File: config.mk
export PLATFORM = asap7
export DESIGN_NAME = port2_rx_fifo
export DESIGN_NICKNAME = d
export VERILOG_FILES = /design/src/rtl/port2_rx_fifo_pkg.sv /design/src/rtl/port2_rx_fifo_sync_fifo.sv /design/src/rtl/port2_rx_fifo.sv
export SDC_FILE = /design/constraint.sdc
export NUM_CORES = 1
export LEC_CHECK = 0
export ABC_CLOCK_PERIOD_IN_PS = 250
export BUFFER_PORTS_ARGS = -buffer_cell BUFx3_ASAP7_75t_R
export CORE_UTILIZATION = 40
export CORNER = BC
export DETAILED_ROUTE_END_ITERATION = 7
export PLACE_DENSITY = 0.56
export SYNTH_ARGS = -nofsm -noshare
export SYNTH_HDL_FRONTEND = slang
export SYNTH_SLANG_ARGS = --single-unit
File: constraint.sdc
# times in ps, capacitances in fF
create_clock -name i_clk -period 250 [get_ports i_clk]
set_clock_uncertainty 10 [all_clocks]
set_input_delay 12.5 -clock i_clk [delete_from_list [all_inputs] [get_ports i_clk]]
set_output_delay 12.5 -clock i_clk [all_outputs]
set_load 0.5 [all_outputs]
File: src/rtl/port2_rx_fifo_pkg.sv
// ----------------------------------------------------------------------------
// port2_rx_fifo_pkg
// Shared constants and types for the device port 2 receive buffer.
//   - default word width and bus addresses for the data and status registers
//   - bit positions of the flags inside the status byte
//   - read-decode selector enum and a status-byte packing helper
// ----------------------------------------------------------------------------
package port2_rx_fifo_pkg;

    localparam int unsigned P2_DATA_WIDTH  = 8;
    localparam logic [7:0]  P2_ADDR_DATA   = 8'hF0;
    localparam logic [7:0]  P2_ADDR_STATUS = 8'hF1;

    // Status byte layout: {overflow, full, empty, 1'b0, count[3:0]}
    localparam int unsigned P2_ST_OVF   = 7;
    localparam int unsigned P2_ST_FULL  = 6;
    localparam int unsigned P2_ST_EMPTY = 5;

    typedef enum logic [1:0] {
        RdNone,
        RdData,
        RdStatus
    } rd_sel_e;

    function automatic logic [7:0] pack_status(
        input logic       ovf,
        input logic       full,
        input logic       empty,
        input logic [3:0] cnt
    );
        logic [7:0] st;
        st              = '0;
        st[P2_ST_OVF]   = ovf;
        st[P2_ST_FULL]  = full;
        st[P2_ST_EMPTY] = empty;
        st[3:0]         = cnt;
        return st;
    endfunction

endpackage

File: src/rtl/port2_rx_fifo_sync_fifo.sv
// ----------------------------------------------------------------------------
// port2_rx_fifo_sync_fifo
// Single-clock FIFO with a combinational head word. No overflow tracking:
// a push while full is ignored unless a pop happens in the same cycle.
// Ports:
//   i_clk, i_rst   clock, synchronous active-high reset
//   i_push, i_din  write request and word
//   i_pop          read request (ignored while empty)
//   o_dout         head word (valid when not empty)
//   o_count        number of stored words (0..DEPTH)
//   o_full/o_empty occupancy flags
// ----------------------------------------------------------------------------
module port2_rx_fifo_sync_fifo #(
    parameter int unsigned DW    = 8,
    parameter int unsigned DEPTH = 8
) (
    input  logic                       i_clk,
    input  logic                       i_rst,
    input  logic                       i_push,
    input  logic                       i_pop,
    input  logic [DW-1:0]              i_din,
    output logic [DW-1:0]              o_dout,
    output logic [$clog2(DEPTH):0]     o_count,
    output logic                       o_full,
    output logic                       o_empty
);

    localparam int unsigned AW = $clog2(DEPTH);
    localparam int unsigned CW = AW + 1;

    logic [DW-1:0] r_mem [DEPTH];
    logic [AW-1:0] r_wr_ptr;
    logic [AW-1:0] r_rd_ptr;
    logic [CW-1:0] r_count;

    logic w_do_push;
    logic w_do_pop;

    assign o_full  = (r_count == CW'(DEPTH));
    assign o_empty = (r_count == '0);
    assign o_count = r_count;
    assign o_dout  = r_mem[r_rd_ptr];

    // A pop frees a slot on the same edge, so a full FIFO may still accept a push.
    assign w_do_pop  = i_pop & ~o_empty;
    assign w_do_push = i_push & (~o_full | w_do_pop);

    // Storage needs no reset; pointers and count define validity.
    always_ff @(posedge i_clk) begin
        if (w_do_push) begin
            r_mem[r_wr_ptr] <= i_din;
        end
    end

    always_ff @(posedge i_clk) begin
        if (i_rst) begin
            r_wr_ptr <= '0;
            r_rd_ptr <= '0;
            r_count  <= '0;
        end else begin
            if (w_do_push) begin
                r_wr_ptr <= r_wr_ptr + AW'(1);
            end
            if (w_do_pop) begin
                r_rd_ptr <= r_rd_ptr + AW'(1);
            end
            case ({w_do_push, w_do_pop})
                2'b10:   r_count <= r_count + CW'(1);
                2'b01:   r_count <= r_count - CW'(1);
                default: r_count <= r_count;
            endcase
        end
    end

endmodule

File: src/rtl/port2_rx_fifo.sv
// ----------------------------------------------------------------------------
// port2_rx_fifo
// Receive buffer for device port 2. Words presented by an external device
// with an asynchronous strobe are synchronised, edge-detected and queued.
// The controller pops words or reads a status byte through two bus
// addresses; the registered output is zero unless this block was addressed,
// so it can sit on the data_bus daisy chain.
// Ports:
//   i_clk, i_rst      clock, synchronous active-high reset
//   i_dev_data        device word, stable while i_dev_strobe is high
//   i_dev_strobe      asynchronous strobe pin; each rising edge is one word
//   i_addr_bus, i_re  controller read address and read enable
//   o_data_bus_out    registered read data toward the data_bus node
//   o_irq             registered level interrupt (count >= IRQ_THRESH)
// ----------------------------------------------------------------------------
module port2_rx_fifo
    import port2_rx_fifo_pkg::*;
#(
    parameter int unsigned           DATA_WIDTH  = P2_DATA_WIDTH,
    parameter int unsigned           DEPTH       = 8,
    parameter logic [DATA_WIDTH-1:0] ADDR_DATA   = DATA_WIDTH'(P2_ADDR_DATA),
    parameter logic [DATA_WIDTH-1:0] ADDR_STATUS = DATA_WIDTH'(P2_ADDR_STATUS),
    parameter int unsigned           IRQ_THRESH  = 1
) (
    input  logic                  i_clk,
    input  logic                  i_rst,
    input  logic [DATA_WIDTH-1:0] i_dev_data,
    input  logic                  i_dev_strobe,
    input  logic [DATA_WIDTH-1:0] i_addr_bus,
    input  logic                  i_re,
    output logic [DATA_WIDTH-1:0] o_data_bus_out,
    output logic                  o_irq
);

    localparam int unsigned CW = $clog2(DEPTH) + 1;

    // Strobe synchroniser and edge detector
    logic r_sync1;
    logic r_sync2;
    logic r_sync3;
    logic w_strobe_rise;

    // Captured word waiting to enter the FIFO
    logic                  r_push;
    logic [DATA_WIDTH-1:0] r_push_data;

    logic                  r_ovf;
    logic                  r_irq;
    logic [DATA_WIDTH-1:0] r_data_bus_out;

    logic [DATA_WIDTH-1:0] w_head;
    logic [CW-1:0]         w_count;
    logic [CW-1:0]         w_count_next;
    logic                  w_full;
    logic                  w_empty;
    rd_sel_e               w_rd_sel;
    logic                  w_pop_req;
    logic                  w_do_pop;
    logic                  w_do_push;
    logic                  w_ovf_evt;
    logic                  w_ovf_next;
    logic                  w_irq_next;
    logic [7:0]            w_status;
    logic [DATA_WIDTH-1:0] w_dout_next;

    assign w_strobe_rise = r_sync2 & ~r_sync3;

    always_ff @(posedge i_clk) begin
        if (i_rst) begin
            r_sync1     <= 1'b0;
            r_sync2     <= 1'b0;
            r_sync3     <= 1'b0;
            r_push      <= 1'b0;
            r_push_data <= '0;
        end else begin
            r_sync1     <= i_dev_strobe;
            r_sync2     <= r_sync1;
            r_sync3     <= r_sync2;
            r_push      <= w_strobe_rise;
            if (w_strobe_rise) begin
                r_push_data <= i_dev_data;
            end
        end
    end

    always_comb begin
        w_rd_sel = RdNone;
        if (i_re) begin
            if (i_addr_bus == ADDR_DATA) begin
                w_rd_sel = RdData;
            end else if (i_addr_bus == ADDR_STATUS) begin
                w_rd_sel = RdStatus;
            end
        end
    end

    assign w_pop_req = (w_rd_sel == RdData);
    assign w_do_pop  = w_pop_req & ~w_empty;
    // A full FIFO still takes the push when a pop frees a slot on the same edge.
    assign w_do_push = r_push & (~w_full | w_do_pop);
    assign w_ovf_evt = r_push & w_full & ~w_pop_req;

    assign w_count_next = w_count + CW'(w_do_push) - CW'(w_do_pop);
    assign w_status     = pack_status(r_ovf, w_full, w_empty, 4'(w_count));

    always_comb begin
        w_dout_next = '0;
        unique case (w_rd_sel)
            RdData:   w_dout_next = w_empty ? '0 : w_head;
            RdStatus: w_dout_next = DATA_WIDTH'(w_status);
            default:  w_dout_next = '0;
        endcase
    end

    // A status read clears overflow, but a fresh overflow on the same edge wins.
    assign w_ovf_next = (r_ovf & (w_rd_sel != RdStatus)) | w_ovf_evt;
    assign w_irq_next = (32'(w_count_next) >= IRQ_THRESH);

    always_ff @(posedge i_clk) begin
        if (i_rst) begin
            r_ovf          <= 1'b0;
            r_irq          <= 1'b0;
            r_data_bus_out <= '0;
        end else begin
            r_ovf          <= w_ovf_next;
            r_irq          <= w_irq_next;
            r_data_bus_out <= w_dout_next;
        end
    end

    assign o_data_bus_out = r_data_bus_out;
    assign o_irq          = r_irq;

    port2_rx_fifo_sync_fifo #(
        .DW    (DATA_WIDTH),
        .DEPTH (DEPTH)
    ) u_fifo (
        .i_clk   (i_clk),
        .i_rst   (i_rst),
        .i_push  (w_do_push),
        .i_pop   (w_do_pop),
        .i_din   (r_push_data),
        .o_dout  (w_head),
        .o_count (w_count),
        .o_full  (w_full),
        .o_empty (w_empty)
    );

endmodule

Yosys cells after proc, flatten, opt, wreduce, memory -nomap -nowiden
Memories as Yosys holds them, arrays and structs flattened. A register that Yosys moved wholly into a read port is not among the register bits.
Cells that the tools add are included.
Widths: inputs -> output; s select.
{ "classes": {"n_mux": 10, "reduce_logical": 2, "n_addsub": 6, "n_lt_le_gt_ge": 1, "bitwise": 15, "shift": 0, "n_eq_ne": 8, "mul": 0, "div_mod_pow": 0} }
{ "op_table": {"columns": ["operator", "n"], "rows": [
  ["$eq 8x8->1 const B", 2],
  ["$pmux 8 s2", 1],
  ["$and 1x1->1", 8],
  ["$mux 8", 1],
  ["$pmux 4 s2", 1],
  ["$add 3x1->3 const B", 2],
  ["$mux 2", 3],
  ["$mux 3", 2],
  ["$add 4x1->4", 1],
  ["$add 4x1->4 const B", 1],
  ["$eq 2x1->1 const B", 2],
  ["$eq 2x2->1 const B", 2],
  ["$eq 4x4->1 const B", 1],
  ["$ge 4x1->1 const B", 1],
  ["$logic_not 4->1", 1],
  ["$not 1->1", 4],
  ["$sub 4x1->4", 1],
  ["$sub 4x1->4 const B", 1],
  ["$or 1x1->1", 3],
  ["$mux 1", 2],
  ["$ne 2x2->1 const B", 1],
  ["$reduce_bool 2->1", 1]
]} }
{ "totals": {"ramBits": 64, "reg_bits": 32, "n_memories": 1, "latch_bits": 0, "rom_bits": 0} }
{ "mem_list": {"columns": ["memory", "depth", "word_bits", "rd", "rd_ports_with_merged_regs", "write_ports", "line", "source"], "rows": [
  ["u_fifo.r_mem", 8, 8, 1, 1, 1, "port2_rx_fifo_sync_fifo.sv:31", "logic [DW-1:0] r_mem [DEPTH];"]
]} }

Longest topological paths before layout
Gate-level depths: netlist of run 1.
{ "logic_depth": {"depth_word": 11, "mapped_depth": 9} }

Modules after synthesis
Synthesis of run 1 repeated with hierarchy kept, for this count alone.
{ "unflattened": {"hier_cells": 572, "area_unflattened_um2": 69.357} }
{ "by_module_without_submodules": {"columns": ["module", "cells_each", "area_each_um2", "n_inst"], "rows": [
  ["port2_rx_fifo_sync_fifo", 452, 54.704, 1],
  ["port2_rx_fifo", 120, 14.653, 1]
]} }

Worst setup path before layout of run 1
Ideal clock, no wire load.
{ "synth_timing": {"path_type": "register to register", "start": "register u_fifo.r_count[2], in the netlist u_fifo.o_count[2]", "end": "register u_fifo.r_count[1], in the netlist u_fifo.o_count[1]", "arrival_time_ps": 222.9, "required_ps": 225.0, "setup_ps": 15.0, "setup_slack_ps": 2.1, "stages_incl_launch_ff": 9, "period_less_slack_ps": 247.9, "path_cell_list": "DFFHQNx1 -> AND3x2 -> NAND2x1 -> AND4x1 -> FAx1 -> NAND2x1 -> OA21x2 -> AO32x1 -> AND2x2"} }
{ "synth_between": {"elab_chain_cells": 8} }
{ "synth_rtl": {"columns": ["item", "line", "source"], "rows": [
  ["from (decl)", "port2_rx_fifo_sync_fifo.sv:34", "logic [CW-1:0] r_count;"],
  ["from (signal assigned)", "port2_rx_fifo_sync_fifo.sv:68", "2'b10: r_count <= r_count + CW'(1);"],
  ["from (signal assigned)", "port2_rx_fifo_sync_fifo.sv:69", "2'b01: r_count <= r_count - CW'(1);"],
  ["from (signal assigned)", "port2_rx_fifo_sync_fifo.sv:70", "default: r_count <= r_count;"],
  ["$logic_not 4->1", "port2_rx_fifo_sync_fifo.sv:40", "assign o_empty = (r_count == '0);"],
  ["$not 1->1", "port2_rx_fifo_sync_fifo.sv:45, port2_rx_fifo.sv:98", null],
  ["$and 1x1->1", "port2_rx_fifo.sv:98", "assign w_do_pop = w_pop_req & ~w_empty;"],
  ["$or 1x1->1 / $and 1x1->1 (equally long branches)", "port2_rx_fifo.sv:100, port2_rx_fifo_sync_fifo.sv:45", null],
  ["$and 1x1->1 / $or 1x1->1 (equally long branches)", "port2_rx_fifo.sv:100, port2_rx_fifo_sync_fifo.sv:46", null],
  ["$and 1x1->1", "port2_rx_fifo_sync_fifo.sv:46", "assign w_do_push = i_push & (~o_full | w_do_pop);"],
  ["$eq 2x1->1 / $eq 2x2->1 (equally long branches)", "port2_rx_fifo_sync_fifo.sv:67", "case ({w_do_push, w_do_pop})"],
  ["$pmux 4 s2 / $reduce_bool 2->1 (equally long branches)", null, null]
]} }
Parallel ways exist; a longest one is shown, timed or not.
A chain may end at the register's enable or synchronous reset.

Final worst setup path of run 1
{ "layout_timing": {"start": "register u_fifo.r_count[0], in the netlist u_fifo.o_count[0]", "end": "memory u_fifo.r_mem[4][1]"} }
{ "layout_between": {"elab_chain_cells": 8} }
{ "layout_rtl": {"columns": ["item", "line", "source"], "rows": [
  ["$logic_not 4->1", "port2_rx_fifo_sync_fifo.sv:40", null],
  ["$not 1->1", "port2_rx_fifo_sync_fifo.sv:45, port2_rx_fifo.sv:98", null],
  ["$and 1x1->1", "port2_rx_fifo.sv:98", null],
  ["$or 1x1->1 / $and 1x1->1 (equally long branches)", "port2_rx_fifo.sv:100, port2_rx_fifo_sync_fifo.sv:45", null],
  ["$and 1x1->1 / $or 1x1->1 (equally long branches)", "port2_rx_fifo.sv:100, port2_rx_fifo_sync_fifo.sv:46", null],
  ["$and 1x1->1 *", "port2_rx_fifo_sync_fifo.sv:46", null],
  ["$mux 1 *", "port2_rx_fifo_sync_fifo.sv:50", "if (w_do_push) begin"],
  ["$mux 1 (implied by the code) *", "port2_rx_fifo_sync_fifo.sv:51", "r_mem[r_wr_ptr] <= i_din;"],
  ["to (decl)", "port2_rx_fifo_sync_fifo.sv:31", null]
]} }
Every way passes the cells marked *; elsewhere a longest branch is shown, timed or not.

==> results of run 1 <==
[critical path: stages, from the launching register on]
cell and delay, ps:
DFFHQNx1 47, AND3x2 26, BUFx3 17, AOI21x1 9, AO21x1 36, AND5x1 49
AND2x2 25, AOI21x1 9
[registers in the layout, summed over array words and instances (netlist names), named ones only]
signal and cells:
u_fifo.r_mem 64, o_data_bus_out 8, r_push_data 8, u_fifo.o_count 4
u_fifo.r_rd_ptr 3, u_fifo.r_wr_ptr 3, o_irq 1, r_ovf 1
r_push 1, r_sync1 1, r_sync2 1, r_sync3 1
[synth_stat cells]
| cell | n | share of area [%] |
|---|---|---|
| AND4x2 | 5 | 0.86 |
| AND3x2 | 1 | 0.15 |
| BUFx4 | 3 | 0.45 |
| DFFHQNx1 | 99 | 42 |
| NAND2x1 | 79 | 10 |
| OR3x1 | 16 | 2.1 |
| OR5x1 | 3 | 0.51 |
| OR2x2 | 1 | 0.13 |
| OA211x2 | 42 | 7.2 |
| AO32x1 | 6 | 1.0 |
| AO21x1 | 11 | 1.4 |
| OR4x2 | 1 | 0.17 |
| AND2x2 | 45 | 5.8 |
| FAx1 | 1 | 0.30 |
| NAND2x2 | 2 | 0.43 |
| BUFx6f | 8 | 1.7 |
| AND5x1 | 2 | 0.34 |
| BUFx3 | 6 | 0.77 |
| AOI21x1 | 36 | 6.2 |
| OA21x2 | 36 | 5.4 |
| AO33x2 | 1 | 0.21 |
| AND4x1 | 5 | 0.75 |
| INVx1 | 64 | 4.1 |
| XOR2x2 | 1 | 0.24 |
| NOR3x1 | 1 | 0.24 |
| AO221x1 | 2 | 0.43 |
| OAI21x1 | 1 | 0.17 |
| NOR2x1 | 8 | 1.0 |
| AND3x1 | 13 | 1.7 |
| BUFx2 | 25 | 2.7 |
| XNOR2x2 | 5 | 1.2 |
[placed cells by master, fill, tap and decap left out, types with 2 or more instances in the layout]
cell type	netlist	routed
AOI21x1	36	36
OA21x2	36	36
XNOR2x2	5	5
OR3x1	16	16
NAND2x2	2	2
OR5x1	3	3
AND5x1	2	2
BUFx4	3	9
AND4x2	5	5
INVx1	64	64
OA211x2	42	42
DFFHQNx1	99	99
AND4x1	5	5
NAND2x1	79	79
AND3x1	13	13
BUFx3	6	45
BUFx2	25	35
AO221x1	2	2
NOR2x1	8	8
AO21x1	11	11
AO32x1	6	6
AND2x2	45	45
CKINVDCx5p33	0	2
BUFx24	0	2
[area by class of cell]
cell class | count | share of cell area (%)
multi-input cells | 324 | 42.6
flip-flops and latches | 99 | 37.7
repair buffers | 80 | 8.47
inverters | 64 | 3.65
well taps | 96 | 3.65
clock buffers | 11 | 2.34
clock inverters | 5 | 1.58
[kinds of logic (layout without fill, tap and decap cells)]
group	count (synthesis)	in the layout
buf+inv	106	160
simple gates	182	182
fa+ha+maj	1	1
flops	99	99
compound gates	135	135
xor+xnor	6	6
[what timing repair did]
item / in CTS / in global routing
setup buffers: 0 / 2
hold endpoints to repair: 19 / 0
endpoints found under the setup margin: 0 / 1
hold buffers: 35 / 0
[stage by stage]
stage          total power (W)  utilization (%)  hold slack [ps]  cells
3_5_place_dp          0.000782             42.0             15.7    626
2_1_floorplan         0.000762                -             4.65    529
5_1_grt                0.00126             45.4            0.834    679
4_1_cts                0.00123             45.3            0.989    677
6_report               0.00122             45.4             2.71    679
3_3_place_gp          0.000782             42.0             15.6    626
[worst max path at each step]
stage / from / to / cells past startpoint
6_report: u_fifo.o_count[0]$_SDFFE_PP0P_ / u_fifo.r_mem[4][1]$_DFFE_PP_ / 7
5_1_grt: u_fifo.o_count[0]$_SDFFE_PP0P_ / u_fifo.r_mem[4][5]$_DFFE_PP_ / 7
4_1_cts: u_fifo.o_count[3]$_SDFFE_PP0P_ / u_fifo.o_count[1]$_SDFFE_PP0P_ / 7
3_5_place_dp: i_re / u_fifo.o_count[1]$_SDFFE_PP0P_ / 9
3_3_place_gp: i_re / u_fifo.o_count[1]$_SDFFE_PP0P_ / 9
2_1_floorplan: u_fifo.o_count[2]$_SDFFE_PP0P_ / u_fifo.o_count[1]$_SDFFE_PP0P_ / 8
[report_power, final]
part / switching (W) / total, W / internal [W]
Sequential: 0.0000276 / 0.000661 / 0.000634
Clock: 0.000240 / 0.000455 / 0.000215
Combinational: 0.0000407 / 0.000109 / 0.0000682
[layer usage]
| layer | global-route usage [%] | up-vias |
|---|---|---|
| M2 | 17.2 | 2409 |
| M3 | 14.5 | 178 |
| M7 | 0 | - |
| M4 | 2.12 | 32 |
| M1 | - | 1844 |
| M5 | 2.25 | 0 |
| M6 | 0 | 0 |
==> results.json, run 1 <==
{
  "peakVddDrop_v": 0.00430,
  "rows": 48,
  "cts.sinks": 99,
  "placed_cell_area_um2": 70.9,
  "post-route-period-util_pct": 96.6,
  "wl_m3_um": 641,
  "worstSetupEndpointType": "flop",
  "synth_nets": 550,
  "post_cts_resized": 0,
  "hold_path_startpoint": "i_addr_bus[0]",
  "drv_slew": 0,
  "cts_buffer_depth": 2,
  "synth_xor_area_share_pct": 1.41,
  "timing.rr.end": "u_fifo.r_mem[4][1]$_DFFE_PP_",
  "min_to": "r_ovf$_SDFF_PP0_",
  "setup_viol": 0,
  "cp_data_required_time_ps": 281,
  "drive_above_1_share_pct": 40.5,
  "netlist_area_um2": 68.2,
  "wl_m2_um": 563,
  "place_hpwl_um": 941,
  "syn_avg_cell_area_um2": 0.129,
  "diodes": 0,
  "finalCriticalPeriod_ps": 241,
  "r2r_cells": 7,
  "clock-root-buffer": "BUFx4",
  "hold_depth": 6,
  "r2r-start": "u_fifo.o_count[0]$_SDFFE_PP0P_",
  "crit_arrival_ps": 273,
  "syn_to_final_growth_pct": 12.4,
  "grt_pass1_vias": 4101,
  "pin_count": 29,
  "vias": 4463,
  "worst_setup_path_start_kind": "flop",
  "drtIter0Drc": 96,
  "worstPathMaxFanout": 11,
  "cts_made_buffers": 9,
  "yosysWarnings": 1,
  "nNetsFinal": 599,
  "setup_slack_ps": 8.62,
  "die_h_um": 15.1,
  "fillers": 859,
  "synth_compound_area_share_pct": 22.0,
  "relSlewSlack_pct": 68.5,
  "antenna_left": 0,
  "max_freq_mhz": 4140,
  "place_ws_ps": 5.76,
  "p_leak_nw": 54.4,
  "ys_seq_area_share_pct": 42.4,
  "routed_wl_mm": 1.31,
  "maxCapViolations": 0,
  "grt_usage_pct": 7.39,
  "initial_utilization_pct": 40.4,
  "rrSetupSlack_ps": 9,
  "syn_inst": 529,
  "synth-simple-area-share_pct": 24.2,
  "outcome": "completed",
  "grt-ovfl-total": 0,
  "cts_tree": "built",
  "finalInstanceArea_um2": 76.6,
  "port_buffers": 28,
  "detailroute.wirelength.m4_um": 73,
  "ys_ff_latch": 99,
  "drt-pass1-iter-count": 5,
  "via_per_inst": 6.57,
  "powerDensity_nw_per_um2": 16000,
  "finalSetupTns_ps": 0,
  "tightestPinTransition_ps": 101,
  "top_layer": "M5",
  "hold_class": "in -> reg",
  "die_area_um2": 227,
  "cts.clk_slew.worst_paths_ps": 23,
  "grt_first_pass_wirelength_mm": 2.09,
  "hold_viol": 0,
  "htree_levels": 3,
  "grt_max_degree": 22,
  "gp_congestion": 0.548,
  "clock_latency_ps": 52,
  "core_area_um2": 169,
  "multi_input_area_um2": 32.7,
  "yosysUniqueCellTypes": 31,
  "drc": 0,
  "rsz0062_at_grt": "no",
  "synthAdderAreaFrac_pct": 0.299,
  "wl_per_cell_um": 1.93,
  "crit_type": "reg -> reg",
  "synth_comb_area_leader": "simple AND/OR/NAND/NOR gates",
  "die_w_um": 15.1,
  "seq_area_um2": 28.9
}
(Power assumes the default switching activity.)
==> run 2: changes to the inputs <==
- RECOVER_POWER: default -> 100
- REMOVE_ABC_BUFFERS: default -> 1
==> run 2 against run 1 <==
Net effect:
- critical endpoint is now u_fifo.r_mem[0][5]$_DFFE_PP_
- clock power decreased by 17%
- sequential share of layout area increased by 0.69 points
- global-route usage decreased by 0.15 points
- total power decreased by 6.4%
- utilization decreased by 0.81 points
- first-iteration DRC count increased by 27%
==> results.json, run 2 (synthesis results as in run 1) <==
{
  "drc": 0,
  "r2r_cells": 7,
  "core_area_um2": 169,
  "grt_usage_pct": 7.24,
  "cts_tree": "built",
  "crit_type": "reg -> reg",
  "powerDensity_nw_per_um2": 15200,
  "initial_utilization_pct": 40.4,
  "relSlewSlack_pct": 58.2,
  "crit_end": "u_fifo.r_mem[0][5]$_DFFE_PP_",
  "rows": 48,
  "cp_data_required_time_ps": 278,
  "largest_register_ffs": 64,
  "timing.rr.end": "u_fifo.r_mem[0][5]$_DFFE_PP_",
  "r2r-start": "u_fifo.o_count[3]$_SDFFE_PP0P_",
  "hold_path_startpoint": "i_dev_data[7]",
  "peakVddDrop_v": 0.00411,
  "setup_slack_ps": 13.5,
  "grt_first_pass_wirelength_mm": 2.05,
  "hold_depth": 5,
  "vias": 4477,
  "top_register": "u_fifo.r_mem",
  "htree_levels": 3,
  "startpoint": "u_fifo.o_count[3]$_SDFFE_PP0P_",
  "crit_arrival_ps": 264,
  "pin_count": 29,
  "gp_congestion": 0.542,
  "hold_class": "in -> reg",
  "diodes": 0,
  "wl_per_cell_um": 1.90,
  "drive_above_1_share_pct": 40.3,
  "worst_setup_path_start_kind": "flop",
  "slowest_stage": "OR5x1",
  "max_freq_mhz": 4230,
  "grt-ovfl-total": 0,
  "drt-pass1-iter-count": 3,
  "outcome": "completed",
  "cts.sinks": 99,
  "tightestPinTransition_ps": 134,
  "finalCriticalPeriod_ps": 236,
  "routed_wl_mm": 1.29,
  "power_w": 0.00115,
  "rsz0062_at_grt": "no",
  "p_leak_nw": 53.1,
  "place_hpwl_um": 908,
  "wl_m3_um": 596,
  "fin_util_pct": 44.6,
  "die_h_um": 15.1,
  "finalSetupTns_ps": 0,
  "hold_viol": 0,
  "crit_top_cell": "INVx1",
  "worstSetupEndpointType": "flop",
  "clock_latency_ps": 49,
  "drtIter0Drc": 122,
  "netSwitchingPower_w": 0.000270,
  "m3_usage_pct": 13.6,
  "hold_slack_ps": 6.25,
  "die_area_um2": 227,
  "pwr-share-clk_pct": 33.0,
  "global_route.usage.m4_pct": 1.93,
  "final_common_cell": "DFFHQNx1",
  "die_w_um": 15.1,
  "cts.clk_slew.worst_paths_ps": 22,
  "p_comb_share_pct": 9.4,
  "syn_to_final_growth_pct": 10.4,
  "worstPathCellList": "BUFx2, INVx1, NAND2x1, AO21x1, INVx1, OR5x1, AOI21x1",
  "worstPathMaxFanout": 11,
  "p_int_w": 0.000875,
  "via_per_inst": 6.59,
  "antenna_left": 0,
  "post_cts_resized": 0,
  "cts_buffer_depth": 2,
  "drv_slew": 0,
  "fillers": 875,
  "cts_made_buffers": 9,
  "port_buffers": 28,
  "detailroute.wirelength.m4_um": 71,
  "post-route-period-util_pct": 94.6,
  "final_cell_mix": "DFFHQNx1, NAND2x1, INVx1",
  "maxCapViolations": 0,
  "place_ws_ps": 9.65,
  "setup_viol": 0,
  "clock-root-buffer": "BUFx4",
  "grt_most_used_layer": "M2",
  "switching_share_pct": 23.6,
  "nNetsFinal": 599,
  "max_stage_delay_ps": 54,
  "rrSetupSlack_ps": 14,
  "pwr-share-seq_pct": 57.6,
  "grt_pass1_vias": 4067,
  "grt_max_degree": 38,
  "wl_m2_um": 593,
  "use_m2_pct": 17.7
}
## run 2: what timing repair did
| item | in CTS | in global routing |
|---|---|---|
| hold buffers | 36 | 0 |
| setup buffers | 0 | 0 |
| endpoints found under the hold margin | 17 | 0 |
## run 2: cell type report
cell class	instances	area (µm²)	area share [%]
Sequential cell	99	28.9	38.4
Timing Repair Buffer	80	6.27	8.33
Clock inverter	2	0.175	0.232
Tap cell	96	2.80	3.72
Inverter	64	2.80	3.72
Multi-Input combinational cell	324	32.6	43.3
Clock buffer	14	1.74	2.31
## run 2: layer usage
| layer | share of wire, % | up-vias |
|---|---|---|
| M3 | 46 | 153 |
| M7 | 0 | - |
| M2 | 46 | 2453 |
| M5 | 2.2 | 0 |
| M1 | - | 1844 |
| M4 | 5.5 | 27 |
| M6 | 0 | 0 |
## run 2: metrics by stage
stage,std cells,area [µm²]
2_1_floorplan,487,64.3
3_3_place_gp,627,71.0
3_5_place_dp,627,71.0
4_1_cts,679,75.5
5_1_grt,679,75.3
6_report,679,75.3
## run 2: critical path, delay by kind of cell, from the launching register on
kind                   cells  cell delay (ps)
and+or+nand+nor            2               65
DFF                        1               52
AOI/OAI and AO/OA          2               47
buffers and inverters      3               46
## run 2: power by group through the flow
stage	combinational, W	clock [W]	sequential, W
floorplan	0.0000743	0	0.000682
global placement	0.0000954	0	0.000686
detailed placement	0.0000964	0	0.000686
CTS	0.000109	0.000383	0.000661
global route	0.000113	0.000400	0.000663
finish	0.000108	0.000378	0.000660
## run 2: worst min path at each step
stage / end / slack [ps]
6_report: r_push_data[7]$_SDFFE_PP0P_ / 6
5_1_grt: r_push_data[7]$_SDFFE_PP0P_ / 3
4_1_cts: r_push_data[7]$_SDFFE_PP0P_ / 4
3_5_place_dp: r_sync1$_SDFF_PP0_ / 15
3_3_place_gp: r_sync1$_SDFF_PP0_ / 15
2_1_floorplan: o_irq$_SDFF_PP0_ / -3
==> run 3: changes to the inputs <==
- ABC_AREA: default -> 1
- CORE_UTILIZATION: 40 -> 49
- PLACE_DENSITY: 0.56 -> 0.67
- REMOVE_ABC_BUFFERS: 1 -> default
==> run 3 against run 2 <==
Net effect:
- clock power rose by 7.1%
- count of clock-buffer cells in the layout did not move
- critical path depth rose by 1
- area after synthesis rose by 7.4%
- sequential power fell by 1%
- register-to-register slack got worse by 5 ps
- global-route usage rose by 2.2 points
- combinational power rose by 24%
- via count rose by 15%
- largest cell class unchanged
==> results.json, run 3 <==
{
  "outcome": "completed",
  "syn_inst": 591,
  "cp_num_cells": 8,
  "cts.sinks": 99,
  "antenna_left": 0,
  "tightestPinTransition_ps": 113,
  "ys_top_cells_by_area": "DFFHQNx1, AO21x1, NAND2x1",
  "max_freq_mhz": 4140,
  "setup_viol": 0,
  "ys_seq_area_share_pct": 39.4,
  "cts_buffer_depth": 2,
  "synth_top_area_share_pct": 39.4,
  "pin_count": 29,
  "die_area_um2": 202,
  "max_stage_delay_ps": 51,
  "worstPathCellList": "NAND2x2, NOR2x2, NOR2x2, NAND2x2, AO21x2, NOR2x2, AO21x1, NAND2x1",
  "relSlewSlack_pct": 64.8,
  "finalSetupTns_ps": 0,
  "vias": 5170,
  "ys.flop_type": "DFFHQNx1",
  "gp_congestion": 0.549,
  "syn_to_final_growth_pct": 10.5,
  "grt_first_pass_wirelength_mm": 2.37,
  "fillers": 787,
  "clock_latency_ps": 50,
  "timing.rr.end": "u_fifo.r_mem[7][5]$_DFFE_PP_",
  "worstSetupEndpointType": "flop",
  "synth_largest_area_cell": "DFFHQNx1",
  "ys_ff_latch": 99,
  "drt-pass1-iter-count": 4,
  "grt_max_degree": 31,
  "crit_end": "u_fifo.r_mem[7][5]$_DFFE_PP_",
  "clock-root-buffer": "BUFx4",
  "yosysWarnings": 1,
  "diodes": 0,
  "finalInstanceArea_um2": 80.9,
  "maxCapViolations": 0,
  "cts_tree": "built",
  "nNetsFinal": 661,
  "hold_class": "in -> reg",
  "via_per_inst": 7.05,
  "critPathTopFamily": "simple AND/OR/NAND/NOR gates",
  "ys_async_sr_fraction_pct": 0,
  "r2r-start": "u_fifo.o_count[0]$_SDFFE_PP0P_",
  "grt_pass1_vias": 4763,
  "drive_above_1_share_pct": 25.0,
  "drv_slew": 0,
  "rsz0062_at_grt": "no",
  "cp_data_required_time_ps": 282,
  "grt_usage_pct": 9.44,
  "synth_nets": 612,
  "netlist_top_cells_count": "AO21x1, DFFHQNx1, NAND2x1",
  "peakVddDrop_v": 0.00402,
  "crit_type": "reg -> reg",
  "die_w_um": 14.2,
  "yosysMostFrequentCell": "AO21x1",
  "yosysUniqueCellTypes": 28,
  "grt-ovfl-total": 0,
  "netlist_area_um2": 73.2,
  "initial_utilization_pct": 50.7,
  "final_common_cell": "AO21x1",
  "worstPathMaxFanout": 28,
  "rrSetupSlack_ps": 9,
  "final_cell_mix": "AO21x1, DFFHQNx1, NAND2x1",
  "die_h_um": 14.2,
  "p_leak_nw": 52.3,
  "top_register": "u_fifo.r_mem",
  "cts_setup_buffers": 0,
  "powerDensity_nw_per_um2": 14700,
  "crit_top_cell": "NOR2x2",
  "fin_util_pct": 56.1,
  "routed_wl_mm": 1.51,
  "crit_arrival_ps": 273,
  "syn_avg_cell_area_um2": 0.124,
  "htree_levels": 3,
  "slowest_stage": "DFFHQNx1",
  "place_hpwl_mm": 1.02,
  "core_area_um2": 144,
  "wl_per_cell_um": 2.06,
  "startpoint": "u_fifo.o_count[0]$_SDFFE_PP0P_",
  "port_buffers": 28,
  "placed_cell_area_um2": 76.5,
  "rows": 44,
  "finalCriticalPeriod_ps": 241,
  "drc": 0,
  "post-route-period-util_pct": 96.6,
  "cts.clk_slew.worst_paths_ps": 21,
  "largest_register_ffs": 64,
  "critPathBufInv": 0,
  "drtIter0Drc": 113,
  "cts_made_buffers": 9,
  "worst_setup_path_start_kind": "flop",
  "hold_viol": 0,
  "r2r_cells": 8
}
run 3: changes by cell type after synthesis, sizes merged, moves of 5 or more:
cell,before,now
INV,64,41
AND2,45,12
BUF,42,47
AND4,10,1
AOI21,36,6
AND3,14,31
NOR2,8,51
OA21,36,26
AO21,11,113
OR3,16,0
OA211,42,10
NAND3,0,8
AO32,6,0
OR4,1,50
run 3: routing by layer:
layer	wire [µm]	vias to the layer above	part of all wire [%]	GRT usage, %
M1	-	2102	-	-
M2	586	2786	39	20.8
M3	771	261	51	19.7
M4	129	21	8.5	2.93
M5	26	0	1.7	2.20
M6	0	0	0	0
M7	0	-	0	0
run 3: cell families (layout without fill, tap and decap cells):
| logic type | Yosys count | count (layout) | share of synthesized area [%] |
|---|---|---|---|
| simple gates | 239 | 239 | 31.3 |
| compound gates | 161 | 161 | 20.8 |
| flops | 99 | 99 | 39.4 |
| buf+inv | 88 | 142 | 7.57 |
| xor+xnor | 3 | 3 | 0.657 |
| fa+ha+maj | 1 | 1 | 0.279 |
run 3: worst min-delay path by stage:
stage               depth (start not counted)     startpoint                            to
finish                                      4  i_addr_bus[3]  o_data_bus_out[3]$_SDFF_PP0_
global route                                4  i_addr_bus[3]  o_data_bus_out[3]$_SDFF_PP0_
CTS                                         4  i_addr_bus[3]  o_data_bus_out[3]$_SDFF_PP0_
detailed placement                          2   i_dev_strobe            r_sync1$_SDFF_PP0_
global placement                            2   i_dev_strobe            r_sync1$_SDFF_PP0_
floorplan                                   1   i_dev_strobe            r_sync1$_SDFF_PP0_
run 3: cell type report:
type                    count  area [µm²]  share of cell area, %
clock buffers              14        1.92                   2.38
clock inverters             2       0.146                  0.180
inverters                  41        1.82                   2.25
multi-input cells         404        38.8                   47.9
flip-flops and latches     99        28.9                   35.7
well taps                  88        2.57                   3.17
repair buffers             85        6.82                   8.43
run 3: where the power goes:
group	leakage, nW	internal, W	switching, W
Sequential	14.1	0.000632	0.0000218
Clock	1.74	0.000203	0.000202
Combinational	36.4	0.0000731	0.0000611
Total	52.3	0.000908	0.000285
run 3: timing repair:
action,CTS,global route
resized for setup,0,1
hold endpoints to repair,19,0
setup endpoints to repair,0,16
hold buffers,36,0
run 3: per-stage QoR:
stage | worst slack [ps] | power [W] | cells | hold slack (ps)
global placement | 10.1 | 0.000798 | 681 | 15.5
detailed placement | 6.85 | 0.000800 | 681 | 15.7
global route | 1.58 | 0.00122 | 733 | 1.91
finish | 8.59 | 0.00119 | 733 | 2.06
CTS | 10.0 | 0.00119 | 733 | 1.11
floorplan | 15.9 | 0.000778 | 591 | 4.65
run 3: tightest hold or removal path, stage by stage:
cell	delay, ps
BUFx3	11
NOR2x1	9
AND3x1	24
OA21x2	17
